Note: the PDK is modified. The flow below ran on IHP SG13G2 with a modified .lib file, in which the cells' delays, pin capacitances and power were randomly rescaled. The results are therefore not those of the original IHP SG13G2. The other PDK files (.lef, .gds, wire RC) are unchanged.

[src/rtl/ps2_pkg.sv]
// PS/2 scancode decoding: prefix byte values and the prefix-tracking state type.
package ps2_pkg;

    localparam logic [7:0] PS2_EXT = 8'hE0;
    localparam logic [7:0] PS2_BRK = 8'hF0;

    typedef enum logic [1:0] {
        IDLE    = 2'd0,
        EXT     = 2'd1,
        BRK     = 2'd2,
        EXT_BRK = 2'd3
    } prefix_state_t;

endpackage

[src/rtl/ps2_frame_check.sv]
// Combinational 11-bit PS/2 frame check: start low, stop high, odd parity over data+parity.
module ps2_frame_check (
    input  logic [10:0] frame,
    output logic        frame_ok,
    output logic [7:0]  data
);

    assign data     = frame[8:1];
    assign frame_ok = ~frame[0] & frame[10] & (^frame[9:1]);

endmodule

[src/rtl/ps2_scancode_decoder.sv]
// Strips E0/F0 prefixes into a single-entry key event buffer; event visible 1 cycle after frame_stb.
// Valid/ready output; a new event arriving while one is stalled is dropped and flagged as overrun.
module ps2_scancode_decoder
    import ps2_pkg::*;
#(
    parameter int ERR_CNT_W = 8
) (
    input  logic                 clk,
    input  logic                 reset,
    input  logic [10:0]          frame,
    input  logic                 frame_stb,
    input  logic                 key_ready,
    output logic                 key_valid,
    output logic [7:0]           key_code,
    output logic                 key_release,
    output logic                 key_ext,
    output logic                 frame_err,
    output logic                 overrun,
    output logic [ERR_CNT_W-1:0] err_count
);

    logic          frame_ok;
    logic [7:0]    data;
    prefix_state_t state;
    logic          is_prefix;
    logic          stalled;
    logic          err_inc;

    ps2_frame_check u_frame_check (
        .frame    (frame),
        .frame_ok (frame_ok),
        .data     (data)
    );

    assign is_prefix = (data == PS2_EXT) || (data == PS2_BRK);
    assign stalled   = key_valid & ~key_ready;
    // At most one error per frame: a bad frame never reaches the overrun path.
    assign err_inc   = frame_stb & (~frame_ok | (~is_prefix & stalled));

    always_ff @(posedge clk) begin
        if (!reset) begin
            state       <= IDLE;
            key_valid   <= 1'b0;
            key_code    <= 8'h00;
            key_release <= 1'b0;
            key_ext     <= 1'b0;
            frame_err   <= 1'b0;
            overrun     <= 1'b0;
            err_count   <= '0;
        end else begin
            frame_err <= 1'b0;
            overrun   <= 1'b0;
            if (key_valid && key_ready) begin
                key_valid <= 1'b0;
            end
            if (frame_stb) begin
                if (!frame_ok) begin
                    frame_err <= 1'b1;
                    state     <= IDLE;
                end else if (data == PS2_EXT) begin
                    state <= (state == BRK || state == EXT_BRK) ? EXT_BRK : EXT;
                end else if (data == PS2_BRK) begin
                    state <= (state == EXT || state == EXT_BRK) ? EXT_BRK : BRK;
                end else begin
                    state <= IDLE;
                    if (stalled) begin
                        overrun <= 1'b1;
                    end else begin
                        key_valid   <= 1'b1;
                        key_code    <= data;
                        key_release <= (state == BRK) || (state == EXT_BRK);
                        key_ext     <= (state == EXT) || (state == EXT_BRK);
                    end
                end
            end
            if (err_inc && (err_count != '1)) begin
                err_count <= err_count + ERR_CNT_W'(1);
            end
        end
    end

endmodule
[config.mk]
export PLATFORM = ihp-sg13g2
export DESIGN_NAME = ps2_scancode_decoder
export DESIGN_NICKNAME = d
export VERILOG_FILES = /design/src/rtl/ps2_pkg.sv /design/src/rtl/ps2_frame_check.sv /design/src/rtl/ps2_scancode_decoder.sv
export SDC_FILE = /design/constraint.sdc
export NUM_CORES = 1
export LEC_CHECK = 0
export BUFFER_PORTS_ARGS = -buffer_cell sg13g2_buf_4
export CORE_ASPECT_RATIO = 0.8
export CORE_UTILIZATION = 30
export CTS_CLUSTER_DIAMETER = 200
export CTS_CLUSTER_SIZE = 4
export DETAILED_ROUTE_END_ITERATION = 10
export GPL_TIMING_DRIVEN = 0
export LIB_FILES = /design/modified/sg13g2_stdcell_typ_1p20V_25C.lib
export PLACE_DENSITY = 0.56
export SKIP_LAST_GASP = 1
export SYNTH_ARGS = -nofsm -noshare
export SYNTH_HDL_FRONTEND = slang
export SYNTH_HIERARCHICAL = 1
export SYNTH_SLANG_ARGS = --single-unit
[constraint.sdc]
create_clock -name clk -period 0.96 [get_ports clk]
set_input_delay 0 -clock clk [delete_from_list [all_inputs] [get_ports clk]]
set_output_delay 0 -clock clk [all_outputs]
set_load 0.02 [all_outputs]
[ihp-sg13g2_excerpts/config.mk]
# Some lines of ihp-sg13g2/config.mk
# The design's config.mk overrides what is set with ?=.
export DONT_USE_CELLS += \
sg13g2_lgcp_1 \
sg13g2_sighold \
sg13g2_slgcp_1 \
sg13g2_dfrbp_2
export IO_PLACER_V ?= Metal2
export IO_PLACER_H ?= Metal3
export CORE_MARGIN ?= 17.5
export PLACE_DENSITY ?= 0.65
export MIN_ROUTING_LAYER    ?= Metal2
export MAX_ROUTING_LAYER    ?= Metal5
[ihp-sg13g2_excerpts/tech.lef]
# Some lines of ihp-sg13g2/lef/sg13g2_tech.lef
LAYER Metal2
  TYPE ROUTING ;
  DIRECTION VERTICAL ;
  PITCH 0.48 ;
  WIDTH 0.20 ;
END Metal2
LAYER Metal3
  TYPE ROUTING ;
  DIRECTION HORIZONTAL ;
  PITCH 0.42 ;
  WIDTH 0.20 ;
END Metal3
LAYER Metal4
  TYPE ROUTING ;
  DIRECTION VERTICAL ;
  PITCH 0.48 ;
  WIDTH 0.20 ;
END Metal4
LAYER Metal5
  TYPE ROUTING ;
  DIRECTION HORIZONTAL ;
  PITCH 0.42 ;
  WIDTH 0.20 ;
END Metal5
# Some lines of ihp-sg13g2/lef/sg13g2_stdcell.lef
SITE CoreSite
  CLASS CORE ;
  SIZE 0.48 BY 3.78 ;
END CoreSite
[ihp-sg13g2_excerpts/setRC.tcl]
# Some lines of ihp-sg13g2/setRC.tcl
# Resistance in kohm and capacitance in pF, per um of wire. Final timing uses extracted values instead.
set_layer_rc -layer Metal2 -resistance 2.53519E-03 -capacitance 1.69121E-04
set_layer_rc -layer Metal3 -resistance 1.54329E-03 -capacitance 1.82832E-04
set_layer_rc -layer Metal4 -resistance 6.31424E-04 -capacitance 1.66454E-04
set_layer_rc -layer Metal5 -resistance 6.84051E-04 -capacitance 8.57431E-05
set_wire_rc -signal -resistance 2.07259E-03 -capacitance 1.73072E-04
set_wire_rc -clock -resistance 2.48603E-03 -capacitance 1.44812E-04
[ihp-sg13g2_excerpts/modified/cells.lib]
/* Modified .lib (not the original IHP SG13G2 values) */
/* Excerpt of the modified library that the flow read. Cells: for some kinds of gate, the type with
   the most total area after synthesis of the first run. Some cells of the worst setup path after
   layout of the first run are included. Some of that path's arcs have their delay table, with only
   the index points near the path's slews and loads. Of an arc's conditions, only those that set its
   delay on the path are kept. Further tables are examples, with their first few index points only.
   Everything else is left out. */
/* /design/modified/sg13g2_stdcell_typ_1p20V_25C.lib (modified) */
library (sg13g2_stdcell_typ_1p20V_25C) {
  delay_model : table_lookup;
  capacitive_load_unit (1,pf);
  leakage_power_unit : "1pW";
  time_unit : "1ns";
  voltage_unit : "1V";
  nom_voltage : 1.2;
  power_lut_template (POWER_7x7ds1) {
    variable_1 : input_transition_time;
    variable_2 : total_output_net_capacitance;
  }
  lu_table_template (TIMING_DELAY_7x7ds1) {
    variable_1 : input_net_transition;
    variable_2 : total_output_net_capacitance;
  }
  power_lut_template (passive_POWER_7x1ds1) {
    variable_1 : input_transition_time;
  }
  cell (sg13g2_a221oi_1) {
    area : 14.5152;
    cell_leakage_power : 191.006;
    pin (Y) {
      direction : "output";
      function : "!((A1*A2)+(B1*B2)+C1)";
      timing () {
        related_pin : "A1";
        timing_sense : negative_unate;
        timing_type : combinational;
        cell_rise (TIMING_DELAY_7x7ds1) {
          index_1 ("0.0186, 0.0966");
          index_2 ("0.001, 0.0234");
          values ( \
            "0.0822283, 0.23666", \
            "0.104055, 0.260106" \
          );
        }
      }
    }
    pin (A1) {
      direction : "input";
      capacitance : 0.0042125;
    }
    pin (A2) {
      direction : "input";
      capacitance : 0.00426351;
    }
    pin (B1) {
      direction : "input";
      capacitance : 0.00415283;
    }
    pin (B2) {
      direction : "input";
      capacitance : 0.00428924;
    }
    pin (C1) {
      direction : "input";
      capacitance : 0.00405538;
    }
  }
  cell (sg13g2_and2_1) {
    area : 9.072;
    cell_leakage_power : 195.406;
    pin (X) {
      direction : "output";
      function : "(A*B)";
      timing () {
        related_pin : "A";
        timing_sense : positive_unate;
        timing_type : combinational;
        cell_fall (TIMING_DELAY_7x7ds1) {
          index_1 ("0.0186, 0.0966");
          index_2 ("0.001, 0.0234");
          values ( \
            "0.0445406, 0.0887154", \
            "0.0710506, 0.116327" \
          );
        }
      }
      internal_power () {
        related_pin : "B";
        rise_power (POWER_7x7ds1) {
          index_1 ("0.0186, 0.0966");
          index_2 ("0.001, 0.0234");
          values ( \
            "0.00969446, 0.0101938", \
            "0.00938861, 0.00983558" \
          );
        }
      }
    }
    pin (A) {
      direction : "input";
      capacitance : 0.00302565;
    }
    pin (B) {
      direction : "input";
      capacitance : 0.00301798;
    }
  }
  cell (sg13g2_and4_1) {
    area : 14.5152;
    pin (X) {
      direction : "output";
      function : "(A*B*C*D)";
      timing () {
        related_pin : "D";
        timing_sense : positive_unate;
        timing_type : combinational;
        cell_fall (TIMING_DELAY_7x7ds1) {
          index_1 ("0.0186, 0.0966, 0.174");
          index_2 ("0.001, 0.0234, 0.039");
          values ( \
            "0.0596552, 0.106863, 0.135008", \
            "0.0911881, 0.138785, 0.166945", \
            "0.113459, 0.162202, 0.190328" \
          );
        }
      }
    }
    pin (A) {
      direction : "input";
      capacitance : 0.00282003;
    }
    pin (B) {
      direction : "input";
      capacitance : 0.00296999;
    }
    pin (C) {
      direction : "input";
      capacitance : 0.00296452;
    }
    pin (D) {
      direction : "input";
      capacitance : 0.00297399;
    }
  }
  cell (sg13g2_buf_1) {
    area : 7.2576;
    cell_leakage_power : 172.095;
    pin (X) {
      direction : "output";
      function : "A";
      timing () {
        related_pin : "A";
        timing_sense : positive_unate;
        timing_type : combinational;
        cell_fall (TIMING_DELAY_7x7ds1) {
          index_1 ("0.0186, 0.0966, 0.174");
          index_2 ("0.001, 0.0234, 0.039");
          values ( \
            "0.0416317, 0.0852339, 0.112791", \
            "0.0675302, 0.112287, 0.139897", \
            "0.0832826, 0.129137, 0.156832" \
          );
        }
      }
    }
    pin (A) {
      direction : "input";
      capacitance : 0.00235393;
    }
  }
  cell (sg13g2_dfrbpq_1) {
    area : 48.9888;
    cell_leakage_power : 668.776;
    pin (Q) {
      direction : "output";
      function : "IQ";
      timing () {
        related_pin : "CLK";
        timing_sense : non_unate;
        timing_type : rising_edge;
        cell_rise (TIMING_DELAY_7x7ds1) {
          index_1 ("0.0186, 0.0966, 0.174");
          index_2 ("0.001, 0.0234, 0.039");
          values ( \
            "0.118797, 0.168383, 0.201303", \
            "0.147351, 0.197374, 0.230382", \
            "0.16686, 0.21679, 0.24979" \
          );
        }
      }
    }
    pin (CLK) {
      direction : "input";
      capacitance : 0.0034621;
      internal_power () {
        rise_power (passive_POWER_7x1ds1) {
          index_1 ("0.0186, 0.0966, 0.174");
          values ( \
            "0.0111573, 0.0107671, 0.0107938" \
          );
        }
      }
    }
    pin (D) {
      direction : "input";
      capacitance : 0.00177452;
    }
    pin (RESET_B) {
      direction : "input";
      capacitance : 0.00635832;
    }
    ff (IQ,IQN) {
      clear : "RESET_B'";
      clocked_on : "CLK";
      next_state : "D";
    }
  }
  cell (sg13g2_inv_1) {
    area : 5.4432;
    cell_leakage_power : 137.347;
    pin (Y) {
      direction : "output";
      function : "!(A)";
      timing () {
        related_pin : "A";
        timing_sense : negative_unate;
        timing_type : combinational;
        cell_rise (TIMING_DELAY_7x7ds1) {
          index_1 ("0.0186, 0.0966");
          index_2 ("0.001, 0.0234, 0.039");
          values ( \
            "0.0131614, 0.054334, 0.0820077", \
            "0.0254934, 0.0815226, 0.110299" \
          );
        }
      }
    }
    pin (A) {
      direction : "input";
      capacitance : 0.00321154;
    }
  }
  cell (sg13g2_mux2_1) {
    area : 18.144;
    cell_leakage_power : 305.46;
    pin (X) {
      direction : "output";
      function : "(!S*A0)+(S*A1)";
      timing () {
        related_pin : "S";
        timing_sense : negative_unate;
        timing_type : combinational;
        when : "(A0 * !A1)";
        cell_fall (TIMING_DELAY_7x7ds1) {
          index_1 ("0.0966, 0.174");
          index_2 ("0.001, 0.0234, 0.039");
          values ( \
            "0.0980354, 0.135658, 0.15632", \
            "0.110162, 0.147717, 0.168464" \
          );
        }
      }
      internal_power () {
        related_pin : "S";
        rise_power (POWER_7x7ds1) {
          index_1 ("0.0186, 0.0966, 0.174");
          index_2 ("0.001, 0.0234");
          values ( \
            "0.0103475, 0.0107814", \
            "0.0102434, 0.0106553", \
            "0.0102078, 0.010539" \
          );
        }
      }
    }
    pin (A0) {
      direction : "input";
      capacitance : 0.00386496;
    }
    pin (A1) {
      direction : "input";
      capacitance : 0.00400961;
    }
    pin (S) {
      direction : "input";
      capacitance : 0.00701993;
    }
  }
  cell (sg13g2_nand3_1) {
    area : 9.072;
    cell_leakage_power : 132.521;
    pin (Y) {
      direction : "output";
      function : "!(A*B*C)";
      timing () {
        related_pin : "A";
        timing_sense : negative_unate;
        timing_type : combinational;
        cell_rise (TIMING_DELAY_7x7ds1) {
          index_1 ("0.0186, 0.0966, 0.174");
          index_2 ("0.001, 0.0234");
          values ( \
            "0.0238253, 0.0831301", \
            "0.0458436, 0.123102", \
            "0.0567695, 0.154866" \
          );
        }
      }
    }
    pin (A) {
      direction : "input";
      capacitance : 0.00362851;
    }
    pin (B) {
      direction : "input";
      capacitance : 0.00379196;
    }
    pin (C) {
      direction : "input";
      capacitance : 0.00375375;
    }
  }
  cell (sg13g2_nor2_1) {
    area : 7.2576;
    cell_leakage_power : 118.581;
    pin (Y) {
      direction : "output";
      function : "!(A+B)";
    }
    pin (A) {
      direction : "input";
      capacitance : 0.00297987;
    }
    pin (B) {
      direction : "input";
      capacitance : 0.00286068;
    }
  }
  cell (sg13g2_nor4_1) {
    area : 10.8864;
    pin (Y) {
      direction : "output";
      function : "!(A+B+C+D)";
      timing () {
        related_pin : "B";
        timing_sense : negative_unate;
        timing_type : combinational;
        cell_rise (TIMING_DELAY_7x7ds1) {
          index_1 ("0.0186, 0.0966, 0.174");
          index_2 ("0.001, 0.0234, 0.039");
          values ( \
            "0.102095, 0.347591, 0.516173", \
            "0.125152, 0.371778, 0.540912", \
            "0.140571, 0.391102, 0.56059" \
          );
        }
      }
    }
    pin (A) {
      direction : "input";
      capacitance : 0.00292701;
    }
    pin (B) {
      direction : "input";
      capacitance : 0.00294294;
    }
    pin (C) {
      direction : "input";
      capacitance : 0.00291288;
    }
    pin (D) {
      direction : "input";
      capacitance : 0.00277594;
    }
  }
  cell (sg13g2_o21ai_1) {
    area : 9.072;
    cell_leakage_power : 246.948;
    pin (Y) {
      direction : "output";
      function : "!((A1+A2)*B1)";
      timing () {
        related_pin : "A1";
        timing_sense : negative_unate;
        timing_type : combinational;
        cell_rise (TIMING_DELAY_7x7ds1) {
          index_1 ("0.0186, 0.0966, 0.174");
          index_2 ("0.001, 0.0234");
          values ( \
            "0.0634994, 0.212446", \
            "0.0905809, 0.24323", \
            "0.10819, 0.269577" \
          );
        }
      }
    }
    pin (A1) {
      direction : "input";
      capacitance : 0.00505732;
    }
    pin (A2) {
      direction : "input";
      capacitance : 0.0050109;
    }
    pin (B1) {
      direction : "input";
      capacitance : 0.00481445;
    }
  }
  cell (sg13g2_tiehi) {
    area : 7.2576;
    cell_leakage_power : 83.0345;
    pin (L_HI) {
      direction : "output";
      function : "1";
    }
  }
  cell (sg13g2_xnor2_1) {
    area : 14.5152;
    cell_leakage_power : 317.47;
    pin (Y) {
      direction : "output";
      function : "!(A^B)";
      timing () {
        related_pin : "B";
        timing_sense : positive_unate;
        timing_type : combinational;
        when : "A";
        cell_rise (TIMING_DELAY_7x7ds1) {
          index_1 ("0.0186, 0.0966");
          index_2 ("0.001, 0.0234");
          values ( \
            "0.0551382, 0.109266", \
            "0.0812681, 0.136616" \
          );
        }
      }
    }
    pin (A) {
      direction : "input";
      capacitance : 0.00652128;
    }
    pin (B) {
      direction : "input";
      capacitance : 0.00590244;
    }
  }
}
(results with the modified .lib)
Use of the excerpt's cells after synthesis of the first run
instances and area
  cell type         number  total area (sq um)
  dfrbpq_1          23      1126.7
  and2_1            23      208.7
  mux2_1            11      199.6
  xnor2_1           7       101.6
  a221oi_1          6       87.1
  nand3_1           9       81.6
  buf_1             11      79.8
  nor2_1            10      72.6
  inv_1             10      54.4
  o21ai_1           4       36.3
  and4_1            2       29.0
  nor4_1            2       21.8
  tiehi             1       7.3
  other types (11)  32      321.1
  all cells         151     2427.7

Cell delays on the worst setup path of the routed design of the first run
Extracted parasitics: loads include the wires, and delays are computed at the effective capacitance, not at the whole load.

launch
  path kind = input to register
  input arrival = 0.0000 ns

arc by arc
  cell type  pins    transitions   wire delay to the input (ns)  slew at the input (ns)  load (pF)  cell delay (ns)  arrival at the output (ns)
  buf_4      A to X  rise to rise  0.0000                        0.0001                  0.0137     0.0563           0.0563
  xnor2_1    A to Y  rise to rise  0.0002                        0.0235                  0.0065     0.0742           0.1307
  xnor2_1    B to Y  rise to rise  0.0000                        0.0656                  0.0078     0.0874           0.2181
  xnor2_1    A to Y  rise to rise  0.0000                        0.0777                  0.0074     0.0939           0.3120
  mux2_2     S to X  rise to fall  0.0000                        0.0760                  0.0244     0.1278           0.4399
  buf_16     A to X  fall to fall  0.0005                        0.0391                  0.0326     0.0620           0.5023
  and2_1     A to X  fall to fall  0.0003                        0.0178                  0.0085     0.0591           0.5617
  buf_1      A to X  fall to fall  0.0001                        0.0289                  0.0046     0.0520           0.6138
  and4_1     D to X  fall to fall  0.0000                        0.0191                  0.0170     0.0935           0.7073
  nor4_1     B to Y  fall to rise  0.0001                        0.0510                  0.0077     0.1852           0.8926
  mux2_1     S to X  rise to fall  0.0001                        0.1691                  0.0023     0.1116           1.0042

end of the path
  data arrival time = 1.0043 ns
  required time = 1.0386 ns
  slack = 0.0343 ns

(results with the modified .lib)
==> flow_summary.ini, run 1 <==
[detailed_routing]
antenna_left = 0
initialDrtViolationCount = 32
dr_wl_metal3_um = 2470
wirelength_um = 4870
avgViaCountPerCell = 5.09
dr.pass1.iters = 4
drc_errors = 0
routed-via-count = 1155
wl_metal2_um = 2370
wire_per_inst_um = 21.4
metal4_length_um = 33
highest_layer = Metal4

[pwr]
power.share.combinational_pct = 14.9
pwr-share-seq_pct = 63.7
clockPowerShare_pct = 21.4
p_leak_nw = 396
power_density_nw_per_um2 = 640
p_int_mw = 1.73
vdd_drop_max_mv = 4.53
switchingPower_mw = 0.421
switching_share_pct = 19.6

[timing]
setup_slack_ns = 0.0343
finalHoldViolCount = 0
slew_violations = 0
worstMarginPinSlew_ns = 0.216
drv_fanout = 0
slew_headroom_pct = 91.4
fin_skew_ns = 0.00734
min_period_ns = 0.926
fin_crit_sh_pct = 96.4
rsz0062_at_grt = true
setup_viol = 0
fmax_mhz = 1080

[logic_synthesis]
ys_seq_area_share_pct = 46.4
ys_ff_latch = 23
yosysTopAreaCell = dfrbpq_1
synth-compound-area-share_pct = 7.32
syn_avg_cell_area_um2 = 16.1
yosys_most_used_dff = dfrbpq_1
synth_cells = 151
synth_top_area_share_pct = 46.4
ys_types = 24
yosysWarnings = 4
yosys.area_share.simple_pct = 26.3
synth_comb_area_leader = simple AND/OR/NAND/NOR gates
netlist_area_um2 = 2430
synth_xor_area_share_pct = 4.19
synth_area_leaders = dfrbpq_1 46%, and2_1 8.6%, mux2_1 8.2%
yosys-mux-area-fraction_pct = 8.22

[place]
placedCellCount = 212
place_congestion = 0.508
hpwl_um = 3710
place_ws_ns = -0.441
port_buffers = 34

[clock_network]
root_buffer = buf_4
cts_max_path_buffers = 2
clkSlewWorstSetupHoldPaths_ns = 0.04
clock-sinks = 23
cts_buffers = 5
htreeDepth = 2
cts_tree = done
clock_latency_ns = 0.16

[layout]
n_antenna_cell = 0
drive_gt1_share_pct = 22.9
final_nets = 243
area_delta_synth_final_pct = 38.7
final_cells = 227

[critical_path]
ff2ff_setup_slack_ns = 0.09
critPathRequiredTime_ns = 1.04
cp.arrival_ns = 1.00
rr_worst_depth = 4
startpoint_type = input port
reg2reg_to = err_count[6]
crit_start = frame[4]
path_class = in2reg
critPathCapture = err_count[0]
crit_path_max_fanout = 7
end_kind = flip-flop
rr_startpoint = err_count[3]

[min_path]
min_from = reset
hold_class = in2reg

[global_routing]
antenna_found_initial = 0
grt_pass1_wl_um = 7560
gr-total-overflow = 0
grt_pass1_vias = 1246
grt_start_max_net_pins = 9
track_usage_pct = 4.41

[floorplan]
core_um2 = 7550
initial_core_util_pct = 32.2
rows = 20
die_h_um = 115
nWellTaps = 0
die_x_um = 136
ios = 36
dieArea_um2 = 15700

[outcome]
outcome = finished, final reports clean

[job]
cap_violations = 0
[how the worst min path moves through the flow]
stage | endpoint | cells after the start | slack, ns
floorplan | err_count[7] | 2 | 0.11
global placement | frame_err | 1 | 0.18
detailed placement | frame_err | 1 | 0.18
CTS | err_count[7] | 3 | 0.02
global route | err_count[7] | 3 | 0.02
finish | err_count[7] | 3 | 0.02
[cells in the mapped netlist (all sizes together), types with 2 or more instances]
cell and instances:
a21oi 6, a221oi 6, and2 23, and4 2
buf 14, dfrbpq 23, inv 10, mux2 11
nand2 5, nand2b 2, nand3 9, nand4 5
nor2 10, nor2b 3, nor3 7, nor4 2
o21ai 4, xnor2 7
[metal layers]
metal   track usage, %  up-vias
Metal3            8.12       12
Metal1               -      656
Metal2            9.58      487
Metal4               0        0
Metal5               0        -
[stage by stage]
| step | total power, mW | TNS (ns) | hold slack, ns | util, % | instance area (µm²) |
|---|---|---|---|---|---|
| 6_report | 2.16 | 0 | 0.0201 | 44.6 | 3370 |
| 2_1_floorplan | 1.58 | -0.187 | 0.110 | - | 2590 |
| 3_5_place_dp | 1.68 | -5.18 | 0.179 | 41.3 | 3120 |
| 5_1_grt | 2.23 | -0.122 | 0.0214 | 44.6 | 3370 |
| 3_3_place_gp | 1.67 | -1.77 | 0.178 | 40.8 | 3080 |
| 4_1_cts | 2.16 | 0 | 0.0177 | 43.4 | 3280 |
[critical path, stage by stage]
cell	delay, ns
buf_4	0.06
xnor2_1	0.07
xnor2_1	0.09
xnor2_1	0.09
mux2_2	0.13
buf_16	0.06
and2_1	0.06
buf_1	0.05
and4_1	0.09
nor4_1	0.19
mux2_1	0.11
[cell families (layout without fill, tap and decap cells)]
kind of cell / count (synthesis) / after routing
AND/OR/NAND/NOR: 69 / 69
buffers and inverters: 24 / 78
other: 1 / 23
XOR/XNOR: 7 / 7
flip-flops: 23 / 23
AO/OA/AOI/OAI: 16 / 16
multiplexers: 11 / 11
[flip-flops by register name, indices dropped and copies added, names as in the netlist]
| name | count |
|---|---|
| err_count | 8 |
| frame_err | 1 |
| key_code | 8 |
| key_ext | 1 |
| key_release | 1 |
| key_valid | 1 |
| overrun | 1 |
| state | 2 |
[power groups by stage]
stage | clock [mW] | combinational, mW | sequential, mW
finish | 0.461 | 0.322 | 1.37
floorplan | 0 | 0.175 | 1.40
detailed placement | 0 | 0.293 | 1.39
global route | 0.507 | 0.348 | 1.38
global placement | 0 | 0.286 | 1.39
CTS | 0.480 | 0.305 | 1.37
[layout make-up]
cell class,count,area (µm²)
fill,491,4180
sequential,23,1130
buffer,13,98.0
clock buffer,6,87.1
tie,23,167
multi-input combinational,103,1130
timing repair buffer,49,706
inverter,10,54.4
[cells in the final DEF, fill, tap and decap left out, types with 2 or more instances in the layout]
master    Yosys  routed
nor3_1        7       7
buf_8         1       2
xnor2_1       7       7
nand3_1       9       9
and4_1        2       2
dfrbpq_1     23      23
a21oi_1       6       5
and2_1       23      23
mux2_1       11      10
nor2_1       10       9
buf_1        11      22
nor4_1        2       2
nand2_1       5       5
buf_2         2       3
nor2b_2       2       2
tiehi         1      23
nand4_1       5       5
a221oi_1      6       6
inv_1        10      10
buf_4         0      39
buf_16        0       2
o21ai_1       4       4
[repair_timing]
action	in CTS	in global routing
endpoints found under the setup margin	16	7
endpoints found under the hold margin	0	0
gates resized for setup	5	7
hold buffers	0	0
setup buffers	5	5
pin swaps	6	7
No activity file was read; power rests on OpenSTA's default activity.
==> run 2: changes to the inputs <==
--- a/config.mk
+++ b/config.mk
@@ -13,6 +13,7 @@
 export DETAILED_ROUTE_END_ITERATION = 10
 export GPL_TIMING_DRIVEN = 0
 export LIB_FILES = /design/modified/sg13g2_stdcell_typ_1p20V_25C.lib
+export MAX_ROUTING_LAYER = Metal4
 export PLACE_DENSITY = 0.56
 export SKIP_LAST_GASP = 1
 export SYNTH_ARGS = -nofsm -noshare
(results with the modified .lib)
==> flow_summary.ini, run 2 (synthesis gave the netlist of run 1 again) <==
[floorplan]
core_um2 = 7550
initial_core_util_pct = 32.2
die_x_um = 136
nWellTaps = 0
die_h_um = 115
ios = 36
rows = 20
dieArea_um2 = 15700

[critical_path]
cp_common_cell = xnor2_1
end_kind = flip-flop
startpoint_type = input port
cp.arrival_ns = 1.01
rr_worst_depth = 4
rr_startpoint = err_count[3]
crit_path_max_fanout = 7
cpPeakStageDelay_ns = 0.19
cp_top_family = simple AND/OR/NAND/NOR gates
path_cells = buf_4, xnor2_1, xnor2_1, xnor2_1, mux2_2, buf_16, and2_1, buf_1, and4_1, nor4_1, mux2_1
reg2reg_to = err_count[6]
path_class = in2reg
ff2ff_setup_slack_ns = 0.10
critical-path-slowest-cell = nor4_1
critPathRequiredTime_ns = 1.04
critical_path_depth = 11
crit_buf_inv = 3

[global_routing]
grt_pass1_vias = 1257
grt_start_max_net_pins = 9
track_usage_pct = 6.07
metal2_usage_pct = 9.69
gr-total-overflow = 0
metal4_usage_pct = 0
grtUsagemetal3_pct = 8.05
grt_pass1_wl_um = 7570
antenna_found_initial = 0
grt.busiest_layer = Metal2

[clock_network]
cts_tree = done
cts_max_path_buffers = 2
clkSlewWorstSetupHoldPaths_ns = 0.04
cts_buffers = 5
htreeDepth = 2
clock-sinks = 23
root_buffer = buf_4
clock_latency_ns = 0.16

[layout]
final_cell_mix = 39 x buf_4, 23 x and2_1, 23 x dfrbpq_1, 23 x tiehi, 22 x buf_1
multi_input_area_um2 = 1130
fill_cells = 491
drive_gt1_share_pct = 22.9
final_cells = 227
layout_commonest_cell = buf_4
seqCellArea_um2 = 1130
area_delta_synth_final_pct = 38.7
final_nets = 243
largest_registers = err_count: 8 flops, key_code: 8 flops, state: 2 flops
n_antenna_cell = 0

[pwr]
power_mw = 2.15
power_density_nw_per_um2 = 640
p_leak_nw = 396
vdd_drop_max_mv = 4.53

[place]
hpwl_um = 3710
placedCellCount = 212
place_congestion = 0.632
place_ws_ns = -0.441
port_buffers = 34

[detailed_routing]
wire_per_inst_um = 21.4
avgViaCountPerCell = 5.11
initialDrtViolationCount = 39
antenna_left = 0
wirelength_um = 4860
drc_errors = 0
routed-via-count = 1159
dr.pass1.iters = 4

[outcome]
outcome = finished, final reports clean

[min_path]
min_from = reset
holdPathStages = 3
worstHoldEndpoint = err_count[7]
hold_class = in2reg

[timing]
fin_crit_sh_pct = 96.9
worstMarginPinSlew_ns = 0.205
setup_viol = 0
slew_violations = 0
slew_headroom_pct = 91.8
fin_skew_ns = 0.00519
finalHoldViolCount = 0
rsz0062_at_grt = true
setup_slack_ns = 0.0300
min_period_ns = 0.930
fmax_mhz = 1080
drv_fanout = 0

[job]
cap_violations = 0
## run 2: worst max path at each step
stage,start,endpoint,slack (ns)
2_1_floorplan,frame[1],err_count[6],-0.06
3_3_place_gp,frame[6],err_count[6],-0.29
3_5_place_dp,frame[6],err_count[5],-0.44
4_1_cts,frame[4],err_count[2],0.006
5_1_grt,frame[8],err_count[5],-0.04
6_report,frame[4],err_count[0],0.03
## run 2: stage by stage
stage | TNS, ns | utilization (%) | area (µm²) | hold WS, ns
6_report | 0 | 44.6 | 3370 | 0.0196
3_5_place_dp | -5.18 | 41.3 | 3120 | 0.179
4_1_cts | 0 | 43.4 | 3280 | 0.0177
5_1_grt | -0.123 | 44.6 | 3370 | 0.0213
2_1_floorplan | -0.187 | - | 2590 | 0.110
3_3_place_gp | -1.77 | 40.8 | 3080 | 0.178
## run 2: where the power goes
| part | total (mW) | internal, mW | switching, mW |
|---|---|---|---|
| combinational | 0.322 | 0.168 | 0.154 |
| clock | 0.458 | 0.212 | 0.246 |
| sequential | 1.37 | 1.35 | 0.0202 |
| total | 2.15 | 1.73 | 0.419 |
## run 2: what timing repair did
item / 4_1_cts / 5_1_grt
endpoints found under the setup margin: 16 / 7
hold buffers: 0 / 0
pin swaps: 6 / 7
setup buffers: 5 / 5
resized for setup: 5 / 7
## run 2: final cells by class
| cell class | count | share of cell area [%] |
|---|---|---|
| Inverter | 10 | 1.62 |
| Multi-Input combinational cell | 103 | 33.5 |
| Tie cell | 23 | 4.96 |
| Clock buffer | 6 | 2.59 |
| Sequential cell | 23 | 33.5 |
| Timing Repair Buffer | 49 | 21.0 |
| Buffer | 13 | 2.91 |
## run 2: worst reg2reg max path, delay by kind of cell, from the launching register on
| family | cells | stage delay (ns) |
|---|---|---|
| AND/OR/NAND/NOR | 3 | 0.47 |
| AO/OA/AOI/OAI | 1 | 0.13 |
| flip-flops | 1 | 0.16 |
## run 2: metal layers
layer / vias to the layer above / wire length, µm
Metal1: 655 / -
Metal3: 12 / 2430
Metal5: - / 0
Metal2: 492 / 2400
Metal4: 0 / 28
==> run 3: changes to the inputs <==
--- a/config.mk
+++ b/config.mk
@@ -14,7 +14,6 @@
 export GPL_TIMING_DRIVEN = 0
 export LIB_FILES = /design/modified/sg13g2_stdcell_typ_1p20V_25C.lib
 export MAX_ROUTING_LAYER = Metal4
-export PLACE_DENSITY = 0.56
 export SKIP_LAST_GASP = 1
 export SYNTH_ARGS = -nofsm -noshare
 export SYNTH_HDL_FRONTEND = slang
(results with the modified .lib)
==> flow_summary.ini, run 3 (synthesis gave the netlist of run 1 again) <==
[critical_path]
path_class = in2reg
cp_common_cell = xnor2_1
cp_top_family = simple AND/OR/NAND/NOR gates
path_cells = buf_4, xnor2_1, xnor2_1, xnor2_1, mux2_2, buf_16, and2_1, and4_1, nor4_1, mux2_1
critPathRequiredTime_ns = 1.03
startpoint_type = input port
cp.arrival_ns = 0.98
end_kind = flip-flop
cpPeakStageDelay_ns = 0.19
crit_buf_inv = 2
crit_path_max_fanout = 8
critical-path-slowest-cell = nor4_1

[job]
cap_violations = 0

[timing]
setup_slack_ns = 0.0515
fin_crit_sh_pct = 94.6
fin_skew_ns = 0.00178
min_period_ns = 0.909
setup_tns_ns = 0
setup_viol = 0
drv_fanout = 0
slew_headroom_pct = 92.3
worstMarginPinSlew_ns = 0.192
slew_violations = 0
finalHoldViolCount = 0
fmax_mhz = 1100
rsz0062_at_grt = false

[detailed_routing]
avgViaCountPerCell = 5.13
drc_errors = 0
wirelength_um = 4750
dr.pass1.iters = 4
routed-via-count = 1134
antenna_left = 0
initialDrtViolationCount = 31
wire_per_inst_um = 21.5

[global_routing]
grt_pass1_vias = 1279
grt_start_max_net_pins = 9
antenna_found_initial = 0
grt_pass1_wl_um = 7570
track_usage_pct = 5.98
gr-total-overflow = 0

[clock_network]
clock_latency_ns = 0.15
cts_buffers = 5
root_buffer = buf_4
clock-sinks = 23
clkSlewWorstSetupHoldPaths_ns = 0.04
htreeDepth = 2
cts_max_path_buffers = 2
cts_tree = done

[layout]
area_delta_synth_final_pct = 35.9
drive_gt1_share_pct = 25.3
final_cell_mix = 41 x buf_4, 23 x tiehi, 22 x and2_1, 22 x dfrbpq_1, 16 x buf_1
final_cells = 221
largest_registers = err_count: 8 flops, key_code: 8 flops, state: 2 flops
n_antenna_cell = 0
final_nets = 237
layout_commonest_cell = buf_4

[floorplan]
initial_core_util_pct = 32.2
die_h_um = 115
ios = 36
rows = 20
nWellTaps = 0
dieArea_um2 = 15700
die_x_um = 136
core_um2 = 7550

[place]
place_ws_ns = -0.431
placedCellCount = 212
place_congestion = 0.627
port_buffers = 34
hpwl_um = 3740

[pwr]
p_leak_nw = 406
vdd_drop_max_mv = 4.81
power_mw = 2.14
power_density_nw_per_um2 = 648

[min_path]
hold_class = in2reg

[outcome]
outcome = finished, final reports clean
run 3: worst register-to-register path, stage by stage, from the launching register on:
cell	delay, ns
dfrbpq_1	0.19
nand3_1	0.18
buf_1	0.10
nor3_1	0.09
nand3_1	0.12
a221oi_1	0.11
run 3: area by class of cell:
class	count	area, µm²
Fill cell	473	4250
Multi-Input combinational cell	103	1140
Sequential cell	23	1130
Timing Repair Buffer	43	622
Tie cell	23	167
Buffer	13	98.0
Clock buffer	6	87.1
Inverter	10	54.4
run 3: per-stage QoR:
stage	utilization (%)	hold slack (ns)	instance area, µm²
global placement	40.8	0.178	3080
CTS	43.2	0.0208	3260
detailed placement	41.3	0.179	3120
floorplan	-	0.110	2590
global route	43.7	0.0400	3300
finish	43.7	0.0230	3300
run 3: power by group:
group / total [mW] / internal [mW] / switching, mW
combinational: 0.310 / 0.159 / 0.151
clock: 0.450 / 0.212 / 0.238
sequential: 1.38 / 1.36 / 0.0210
total: 2.14 / 1.73 / 0.410
run 3: timing repair:
item,in CTS,in global routing
setup buffers,3,1
endpoints found under the setup margin,16,7
resized for setup,5,8
hold buffers,0,0
pin swaps,1,12
run 3: final timing paths:
kind,startpoint,depth (start not counted),to,slack (ns)
setup reg to reg,err_count[1],5,err_count[5],0.08
setup / recovery,frame[7],10,err_count[0],0.05
hold reg to reg,state[0],2,state[0],0.22
hold / removal,reset,3,err_count[7],0.02
run 3: routing by layer:
layer / routed length (µm) / up-vias / global-route usage (%)
Metal3: 2240 / 4 / 7.52
Metal2: 2500 / 488 / 10.1
Metal5: 0 / - / -
Metal1: - / 642 / -
Metal4: 6 / 0 / 0
